[config.mk]
export PLATFORM = ihp-sg13g2
export DESIGN_NAME = bcd7seg_decoder
export DESIGN_NICKNAME = d
export VERILOG_FILES = /design/src/rtl/bcd7seg_decoder.sv
export SDC_FILE = /design/constraint.sdc
export NUM_CORES = 1
export LEC_CHECK = 0
export BUFFER_PORTS_ARGS = -buffer_cell sg13g2_buf_2
export CELL_PAD_IN_SITES_DETAIL_PLACEMENT = 1
export CELL_PAD_IN_SITES_GLOBAL_PLACEMENT = 2
export CORE_AREA = 35 35 98 101
export DETAILED_ROUTE_END_ITERATION = 16
export DIE_AREA = 0 0 133 136
export PLACE_DENSITY_LB_ADDON = 0.12
export REMOVE_ABC_BUFFERS = 1
export SYNTH_ARGS = -nofsm -noshare
export SYNTH_HDL_FRONTEND = slang
export SYNTH_SLANG_ARGS = --single-unit
[constraint.sdc]
create_clock -name ADC_CLK_10 -period 0.8 [get_ports ADC_CLK_10]
set_input_delay 0.12 -clock ADC_CLK_10 [delete_from_list [all_inputs] [get_ports ADC_CLK_10]]
set_output_delay 0.12 -clock ADC_CLK_10 [all_outputs]
set_load 0.01 [all_outputs]
[src/rtl/bcd7seg_decoder.sv]
// Registered 4-bit to seven-segment decoder for one board HEX digit, with
// blank / lamp-test overrides and a registered "legal BCD" flag.
module bcd7seg_decoder #(
  parameter int HEX_MODE   = 0,
  parameter int ACTIVE_LOW = 1
) (
  input  logic       ADC_CLK_10,
  input  logic       reset,
  input  logic [3:0] digit,
  input  logic       blank,
  input  logic       lamp_test,
  output logic [0:6] seg,
  output logic       digit_ok
);

  localparam logic [0:6] LIT_OFF = 7'b0000000;
  localparam logic [0:6] LIT_ALL = 7'b1111111;

  logic [0:6] w_lit;
  logic [0:6] w_pattern;
  logic [0:6] w_drive;
  logic [0:6] w_drive_off;
  logic [0:6] r_seg;
  logic       r_digit_ok;

  // Bit order is a..g, matching seg[0]=a .. seg[6]=g.
  always_comb begin
    // NOTE: default first so every path assigns w_lit and no latch is inferred.
    w_lit = LIT_OFF;
    case (digit)
      4'd0:  w_lit = 7'b1111110;
      4'd1:  w_lit = 7'b0110000;
      4'd2:  w_lit = 7'b1101101;
      4'd3:  w_lit = 7'b1111001;
      4'd4:  w_lit = 7'b0110011;
      4'd5:  w_lit = 7'b1011011;
      4'd6:  w_lit = 7'b1011111;
      4'd7:  w_lit = 7'b1110000;
      4'd8:  w_lit = 7'b1111111;
      4'd9:  w_lit = 7'b1111011;
      4'd10: w_lit = (HEX_MODE != 0) ? 7'b1110111 : LIT_OFF;
      4'd11: w_lit = (HEX_MODE != 0) ? 7'b0011111 : LIT_OFF;
      4'd12: w_lit = (HEX_MODE != 0) ? 7'b1001110 : LIT_OFF;
      4'd13: w_lit = (HEX_MODE != 0) ? 7'b0111101 : LIT_OFF;
      4'd14: w_lit = (HEX_MODE != 0) ? 7'b1001111 : LIT_OFF;
      4'd15: w_lit = (HEX_MODE != 0) ? 7'b1000111 : LIT_OFF;
      default: w_lit = LIT_OFF;
    endcase
  end

  // Lamp test outranks blank; both outrank the decoded value.
  assign w_pattern   = lamp_test ? LIT_ALL : (blank ? LIT_OFF : w_lit);
  assign w_drive     = (ACTIVE_LOW != 0) ? ~w_pattern : w_pattern;
  assign w_drive_off = (ACTIVE_LOW != 0) ? ~LIT_OFF   : LIT_OFF;

  always_ff @(posedge ADC_CLK_10) begin
    // NOTE: non-blocking assignments for registered state avoid read/write races.
    if (reset) begin
      r_seg      <= w_drive_off;
      r_digit_ok <= 1'b0;
    end else begin
      r_seg      <= w_drive;
      r_digit_ok <= (digit <= 4'd9);
    end
  end

  assign seg      = r_seg;
  assign digit_ok = r_digit_ok;

endmodule

[ihp-sg13g2_excerpts/config.mk]
# Some lines of ihp-sg13g2/config.mk
# The design's config.mk overrides what is set with ?=.
export DONT_USE_CELLS += \
sg13g2_lgcp_1 \
sg13g2_sighold \
sg13g2_slgcp_1 \
sg13g2_dfrbp_2
export IO_PLACER_V ?= Metal2
export IO_PLACER_H ?= Metal3
export MIN_ROUTING_LAYER    ?= Metal2
export MAX_ROUTING_LAYER    ?= Metal5
[ihp-sg13g2_excerpts/tech.lef]
# Some lines of ihp-sg13g2/lef/sg13g2_tech.lef
LAYER Metal2
  TYPE ROUTING ;
  DIRECTION VERTICAL ;
  PITCH 0.48 ;
  WIDTH 0.20 ;
END Metal2
LAYER Metal3
  TYPE ROUTING ;
  DIRECTION HORIZONTAL ;
  PITCH 0.42 ;
  WIDTH 0.20 ;
END Metal3
LAYER Metal4
  TYPE ROUTING ;
  DIRECTION VERTICAL ;
  PITCH 0.48 ;
  WIDTH 0.20 ;
END Metal4
LAYER Metal5
  TYPE ROUTING ;
  DIRECTION HORIZONTAL ;
  PITCH 0.42 ;
  WIDTH 0.20 ;
END Metal5
# Some lines of ihp-sg13g2/lef/sg13g2_stdcell.lef
SITE CoreSite
  CLASS CORE ;
  SIZE 0.48 BY 3.78 ;
END CoreSite
[ihp-sg13g2_excerpts/setRC.tcl]
# Some lines of ihp-sg13g2/setRC.tcl
# kohm/um and pF/um, for estimates until the routed wires are extracted.
set_layer_rc -layer Metal2 -resistance 2.53519E-03 -capacitance 1.69121E-04
set_layer_rc -layer Metal3 -resistance 1.54329E-03 -capacitance 1.82832E-04
set_layer_rc -layer Metal4 -resistance 6.31424E-04 -capacitance 1.66454E-04
set_layer_rc -layer Metal5 -resistance 6.84051E-04 -capacitance 8.57431E-05
set_wire_rc -signal -resistance 2.07259E-03 -capacitance 1.73072E-04
set_wire_rc -clock -resistance 2.48603E-03 -capacitance 1.44812E-04
[ihp-sg13g2_excerpts/cells.lib]
/* An excerpt, not the whole library; the values are those that the flow read. It holds, for a
   selection of cell families, the type with the most total area after synthesis. Some cells of the
   worst setup path after synthesis are included. Delay tables are given for some arcs of that path,
   cut to the rows and columns near its slews and loads. Where several tables fit an arc's edges,
   the slowest sets its delay; tables that set no delay on this path are left out. The other tables
   are samples, cut to their first index points. Everything else is left out. */
/* ihp-sg13g2/lib/sg13g2_stdcell_typ_1p20V_25C.lib */
library (sg13g2_stdcell_typ_1p20V_25C) {
  delay_model : table_lookup;
  capacitive_load_unit (1,pf);
  leakage_power_unit : "1pW";
  time_unit : "1ns";
  voltage_unit : "1V";
  nom_temperature : 25;
  nom_voltage : 1.2;
  operating_conditions (sg13g2_stdcell_typ_1p20V_25C) {
    process : 1;
    temperature : 25;
    voltage : 1.2;
  }
  power_lut_template (POWER_7x7ds1) {
    variable_1 : input_transition_time;
    variable_2 : total_output_net_capacitance;
  }
  lu_table_template (TIMING_DELAY_7x7ds1) {
    variable_1 : input_net_transition;
    variable_2 : total_output_net_capacitance;
  }
  power_lut_template (passive_POWER_7x1ds1) {
    variable_1 : input_transition_time;
  }
  cell (sg13g2_a221oi_1) {
    area : 14.5152;
    pin (Y) {
      direction : "output";
      function : "!((A1*A2)+(B1*B2)+C1)";
      timing () {
        related_pin : "B1";
        timing_sense : negative_unate;
        timing_type : combinational;
        when : "(A1 * !A2 * B2 * !C1)";
        cell_fall (TIMING_DELAY_7x7ds1) {
          index_1 ("0.0186, 0.0966, 0.174, 0.3294");
          index_2 ("0.001, 0.0234");
          values ( \
            "0.0456987, 0.140543", \
            "0.0772352, 0.182867", \
            "0.0973099, 0.22022", \
            "0.125271, 0.279726" \
          );
        }
      }
    }
    pin (A1) {
      direction : "input";
      capacitance : 0.00296655;
    }
    pin (A2) {
      direction : "input";
      capacitance : 0.00300247;
    }
    pin (B1) {
      direction : "input";
      capacitance : 0.00292453;
    }
    pin (B2) {
      direction : "input";
      capacitance : 0.00302059;
    }
    pin (C1) {
      direction : "input";
      capacitance : 0.0028559;
    }
  }
  cell (sg13g2_buf_16) {
    area : 45.36;
    cell_leakage_power : 1385.39;
    pin (X) {
      direction : "output";
      function : "A";
      internal_power () {
        related_pin : "A";
        rise_power (POWER_7x7ds1) {
          index_1 ("0.0186, 0.0966");
          index_2 ("0.001, 0.3744, 0.624");
          values ( \
            "0.0732475, 0.0815123, 0.0820632", \
            "0.0720957, 0.0778322, 0.079736" \
          );
        }
      }
    }
    pin (A) {
      direction : "input";
      capacitance : 0.0170499;
    }
  }
  cell (sg13g2_buf_4) {
    area : 14.5152;
    pin (X) {
      direction : "output";
      function : "A";
      timing () {
        related_pin : "A";
        timing_sense : positive_unate;
        timing_type : combinational;
        cell_fall (TIMING_DELAY_7x7ds1) {
          index_1 ("0.0186, 0.0966");
          index_2 ("0.001, 0.0936");
          values ( \
            "0.0624446, 0.126646", \
            "0.0998451, 0.165055" \
          );
        }
      }
    }
    pin (A) {
      direction : "input";
      capacitance : 0.00370215;
    }
  }
  cell (sg13g2_dfrbpq_1) {
    area : 48.9888;
    cell_leakage_power : 510.516;
    pin (Q) {
      direction : "output";
      function : "IQ";
    }
    pin (CLK) {
      direction : "input";
      capacitance : 0.00276968;
      internal_power () {
        rise_power (passive_POWER_7x1ds1) {
          index_1 ("0.0186, 0.0966");
          values ( \
            "0.0110468, 0.0106605" \
          );
        }
      }
    }
    pin (D) {
      direction : "input";
      capacitance : 0.00141962;
    }
    pin (RESET_B) {
      direction : "input";
      capacitance : 0.00508666;
    }
    ff (IQ,IQN) {
      clear : "RESET_B'";
      clocked_on : "CLK";
      next_state : "D";
    }
  }
  cell (sg13g2_nor4_1) {
    area : 10.8864;
    pin (Y) {
      direction : "output";
      function : "!(A+B+C+D)";
      timing () {
        related_pin : "C";
        timing_sense : negative_unate;
        timing_type : combinational;
        cell_rise (TIMING_DELAY_7x7ds1) {
          index_1 ("0.0186, 0.0966, 0.174");
          index_2 ("0.001, 0.0234");
          values ( \
            "0.0976314, 0.364548", \
            "0.121566, 0.390387", \
            "0.138547, 0.414868" \
          );
        }
      }
    }
    pin (A) {
      direction : "input";
      capacitance : 0.00298675;
    }
    pin (B) {
      direction : "input";
      capacitance : 0.003003;
    }
    pin (C) {
      direction : "input";
      capacitance : 0.00297233;
    }
    pin (D) {
      direction : "input";
      capacitance : 0.00283259;
    }
  }
  cell (sg13g2_o21ai_1) {
    area : 9.072;
    cell_leakage_power : 126.64;
    pin (Y) {
      direction : "output";
      function : "!((A1+A2)*B1)";
      timing () {
        related_pin : "B1";
        timing_sense : negative_unate;
        timing_type : combinational;
        when : "(!A1 * A2)";
        cell_rise (TIMING_DELAY_7x7ds1) {
          index_1 ("0.0186, 0.0966");
          index_2 ("0.001, 0.0234");
          values ( \
            "0.0262113, 0.103863", \
            "0.049992, 0.147256" \
          );
        }
      }
    }
    pin (A1) {
      direction : "input";
      capacitance : 0.00337155;
    }
    pin (A2) {
      direction : "input";
      capacitance : 0.0033406;
    }
    pin (B1) {
      direction : "input";
      capacitance : 0.00320963;
    }
  }
}
### Word level (Yosys, flattened, before mapping)

Memory sizes are Yosys's and may differ from the RTL's.
Index checks and enable logic that the tools add are counted.

* input port bits: 8
* register bits after elaboration: 8
* word-level logic and storage cells: 7
* memory bits (read-only): 112
* memories kept: 1

* $lt $le $gt $ge: 1
* bitwise operators: 1
* mux-type cells: 2

Memories
* (name not given): depth 16, bits a word 7, rd ports 1, clocked after memory_dff 0, write ports 0, line 30 `case (digit)`

Operator list (number)
* 2-to-1 mux 7 bit: 2
* NOT 7 bit: 1
* <= comparator 4 bit, second input constant: 1

### Logic depth before layout (Yosys ltp)

An unclocked memory read counts as a cell.

* depth after elaboration: 4
* depth in mapped cells: 4

### Least setup slack after synthesis

No wires, ideal clock.

* kind: input to register
* from: input port digit[2]
* to: register r_seg, in the netlist seg[3]
* library setup time: 0.127 ns
* arrival time: 0.507 ns
* setup slack: 0.166 ns
* cell stages on the path: 4
* data required time: 0.673 ns
* path through: buf_4 -> nor4_1 -> a221oi_1 -> o21ai_1

* longest elaborated chain between the ends: 4

RTL lines
* start: declaration: line 9 `input logic [3:0] digit,`
* memory (16 x 7 bit)
* 2-to-1 mux 7 bit (2 in a row): line 52 `assign w_pattern = lamp_test ? LIT_ALL : (blank ? LIT_OFF : w_lit);`
* NOT 7 bit: line 53 `assign w_drive = (ACTIVE_LOW != 0) ? ~w_pattern : w_pattern;`
* end signal: assignment: line 59 `r_seg <= w_drive_off;`
* end signal: assignment: line 62 `r_seg <= w_drive;`
* end: declaration: line 23 `logic [0:6] r_seg;`

Every way passes these cells.
A chain may end at the register's enable or synchronous reset.

### Worst setup path in the final report

* from: input port digit[2]
* to: register r_seg, in the netlist seg[6]

Same word-level chain as after synthesis.

### Use of the excerpt's cells after synthesis

Cells by type
* dfrbpq_1: number 8, total area 391.9 um2
* buf_16: number 1, total area 45.4 um2
* o21ai_1: number 5, total area 45.4 um2
* a221oi_1: number 3, total area 43.5 um2
* nor4_1: number 2, total area 21.8 um2
* buf_4: number 1, total area 14.5 um2
* types not in the excerpt (16): number 27, total area 261.3 um2
* all cells: number 47, total area 823.7 um2

### Slew, load and delay along the worst setup path after synthesis

No wires, ideal clock.

* kind: input to register
* arrival at the input port: 0.1200 ns

Arc by arc
* buf_4: timing arc A->X, transitions fall->fall, input transition 0.0000 ns, fanout 10, load capacitance 0.0280 pF, arc delay 0.0722 ns
* nor4_1: timing arc C->Y, transitions fall->rise, input transition 0.0355 ns, fanout 2, load capacitance 0.0059 pF, arc delay 0.1614 ns
* a221oi_1: timing arc B1->Y, transitions rise->fall, input transition 0.1630 ns, fanout 1, load capacitance 0.0031 pF, arc delay 0.1058 ns
* o21ai_1: timing arc B1->Y, transitions fall->rise, input transition 0.0832 ns, fanout 1, load capacitance 0.0014 pF, arc delay 0.0476 ns

* arrival time: 0.5071 ns
* data required time: 0.6732 ns
* setup slack: 0.1661 ns

==> impl_results.md <==
* Unrepaired setup endpoints after global routing: false
* Startpoint-to-endpoint class of the critical path: input pin to flop
* Setup total negative slack at 0 ns
* Placement Rows at 16
* Start point of the worst min-delay path: reset
* Switch share at between 10% and 20%
* Final number of setup-violating endpoints at 0
* Number of unique standard cell types used by synthesis at 22
* CTS Root Buffer Type: buf_2
* Die area at between 15000 and 20000 um2
* Average wire per standard cell at ~24 um
* Die Height at ~140 um
* Clock buffer depth at 2
* CP max stage delay at 0.21 ns
* Mapped Cells at between 40 and 50
* Category of cells accounting for the largest share of critical-path delay: simple AND/OR/NAND/NOR gates
* CP Data Required Time at 0.82 ns
* Post-synthesis instance area at 824 um2
* CTS Hold Buffers Added at 0
* Pins over their fanout limit at 0
* Mean cell area of the mapped netlist at 17.5 um2
* Post-layout min period at 0.587 ns
* Post-CTS clock slew at the launch and capture registers of the worst setup and hold paths at 0.04 ns
* Slew at the pin closest to its max-slew limit at 0.208 ns
* Drt total wl at 1820 um
* Wire length of the first global-routing pass at roughly 2800 um
* Launching element type of the critical path: input pin
* Pin count of the biggest net entering global routing at 9
* Internal portion of total power at 674 uW
* Top-level I/O count at 16
* Switching power at about 140 uW
* Syn-to-layout area delta at 24.0%
* Part of the power in the clock network at roughly 18%
* Crit path buffers/inverters at 2
* Leakage power of the design at about 170 nW
* Cells resized by post-CTS repair at 0
* Number of hold-slack violations in the final timing report at 0
* Proportion of layout cells with a drive suffix above 1 at around a quarter
* Residual DRC count at 0
* Total of max-cap violations at 0
* Post-CTS Repair Setup Buffers at 0
* Post-placement worst setup slack at ~0.037 ns
* Antenna Diode Count at 0
* Data arrival time of the critical path at ~0.61 ns
* Gr ovfl total at 0
* Dominant cell by count in the synthesized netlist: dfrbpq_1
* Synth Register Bits at 8
* Min setup slack post-route at between 0.2 and 0.25 ns
* Vias per cell at around 5
* F_max at 1700 MHz
* TritonCTS clock tree: done
* Worst hold-check path type: input pin to flop
* Nets at 86
* Taps Inserted at 0
* Max-slew violation total from the final report at 0
* Std-Cell Core Area at 3800 um2
* Synth area leader: dfrbpq_1
* Worst VDD drop at between 0.6 and 0.7 mV
* Worst path cell trace: buf_2 -> nor4_1 -> buf_1 -> nor2_1 -> o21ai_1
* Most frequent cells after synthesis: dfrbpq_1, o21ai_1
* Detailed router's first-iteration violation count at 25
* Overall die width at around 130 um
* Total via count in the routed design at 385
* Global routing usage summed across all routing layers at under 10%
* Seq pwr share at roughly two thirds
* Share of the cycle needed by the critical path after routing at 73.4%
* Leading cell types by total area after synthesis: dfrbpq_1, buf_16, o21ai_1
* Origin of the worst setup path: digit[2]
* Layout fillers at 294
* Share of the yosys chip area belonging to registers at a little under half
* Crit end category: flop
* Worst path slowest cell: nor4_1
* Ratio of total power to cell area at between 700 and 800 nW/um2
* Proportion of power drawn by combinational gates at ~14%
* HPWL after detailed placement at approximately 1600 um
* Critical Path Fanout Max at 7
* Inserted Clock Buffers at 3
* Initial standard-cell utilization of the core at about 22%
* CTS H-Tree Depth at 1
* Post-route antenna net violation count at 0
* Number of antenna violations at the first check in global routing at 0
* Worst rel slew slack at 91.7%
* Result of the run: finished, final reports clean
* Via count of the first global-routing pass at around 470
* Post-synth top area share at about 48%
* Count of clock tree sinks at 8
* Most instantiated flip-flop cell in the synthesis netlist: dfrbpq_1
* Detailed-router iteration count before antenna repair at 2
* Yosys warning count at 1
* Global placement routability congestion at ~0.49
* Port buffer count at 15
-- flip-flops by register name (all words and copies together) (netlist names) --
signal    flops
seg           7
digit_ok      1
-- power by group through the flow --
stage	logic, mW	registers, mW	clock network (mW)
floorplan	0.0399	0.564	0
global placement	0.121	0.557	0
detailed placement	0.119	0.557	0
CTS	0.119	0.552	0.154
global route	0.132	0.553	0.162
finish	0.115	0.552	0.149
-- final timing paths --
| check | end | cells past startpoint |
|---|---|---|
| max | seg[6] | 5 |
| min | seg[3] | 3 |
-- cell usage in the layout, fill, tap and decap left out --
| master | n |
|---|---|
| tiehi | 8 |
| a21o_1 | 2 |
| nor3_1 | 2 |
| buf_1 | 6 |
| or4_1 | 1 |
| a21oi_1 | 2 |
| buf_2 | 20 |
| and2_1 | 1 |
| o21ai_1 | 5 |
| xor2_1 | 1 |
| inv_1 | 3 |
| nand2b_1 | 1 |
| and3_1 | 1 |
| nand3b_1 | 1 |
| nand3_1 | 3 |
| dfrbpq_1 | 8 |
| nor4_1 | 2 |
| nor2b_1 | 2 |
| a221oi_1 | 3 |
| nor2_1 | 3 |
| mux2_1 | 1 |
-- metal layers --
| layer | up-vias | wire length, um | global-route usage (%) |
|---|---|---|---|
| Metal3 | 0 | 1020 | 2.74 |
| Metal2 | 162 | 793 | 3.12 |
| Metal5 | - | 0 | 0 |
| Metal4 | 0 | 0 | 0 |
| Metal1 | 223 | - | - |
-- final cells by class --
| type | instances | area [um2] | share of cell area, % |
|---|---|---|---|
| Inverter | 3 | 16.3 | 1.60 |
| Clock buffer | 3 | 27.2 | 2.66 |
| Sequential cell | 8 | 392 | 38.4 |
| Tie cell | 8 | 58.1 | 5.68 |
| Timing Repair Buffer | 23 | 198 | 19.4 |
| Multi-Input combinational cell | 31 | 330 | 32.3 |
-- through the flow --
step / power, mW / instances / instance area, um2 / hold slack, ns / util (%)
6_report: 0.815 / 76 / 1020 / 0.191 / 26.9
2_1_floorplan: 0.604 / 50 / 797 / 0.202 / -
5_1_grt: 0.848 / 76 / 1020 / 0.208 / 26.9
3_3_place_gp: 0.678 / 73 / 994 / 0.349 / 26.1
4_1_cts: 0.825 / 76 / 1020 / 0.192 / 26.9
3_5_place_dp: 0.676 / 73 / 994 / 0.347 / 26.1
-- cell families (layout without fill, tap and decap cells) --
kind of cell           Yosys count  after routing  share of synthesized area (%)
XOR/XNOR                         1              1                           1.76
multiplexers                     1              1                           2.20
buffers and inverters            7             29                           11.5
other                            1              8                          0.881
AND/OR/NAND/NOR                 17             17                           20.0
flip-flops                       8              8                           47.6
AO/OA/AOI/OAI                   12             12                           16.1
No activity file was read; power rests on OpenSTA's default activity.
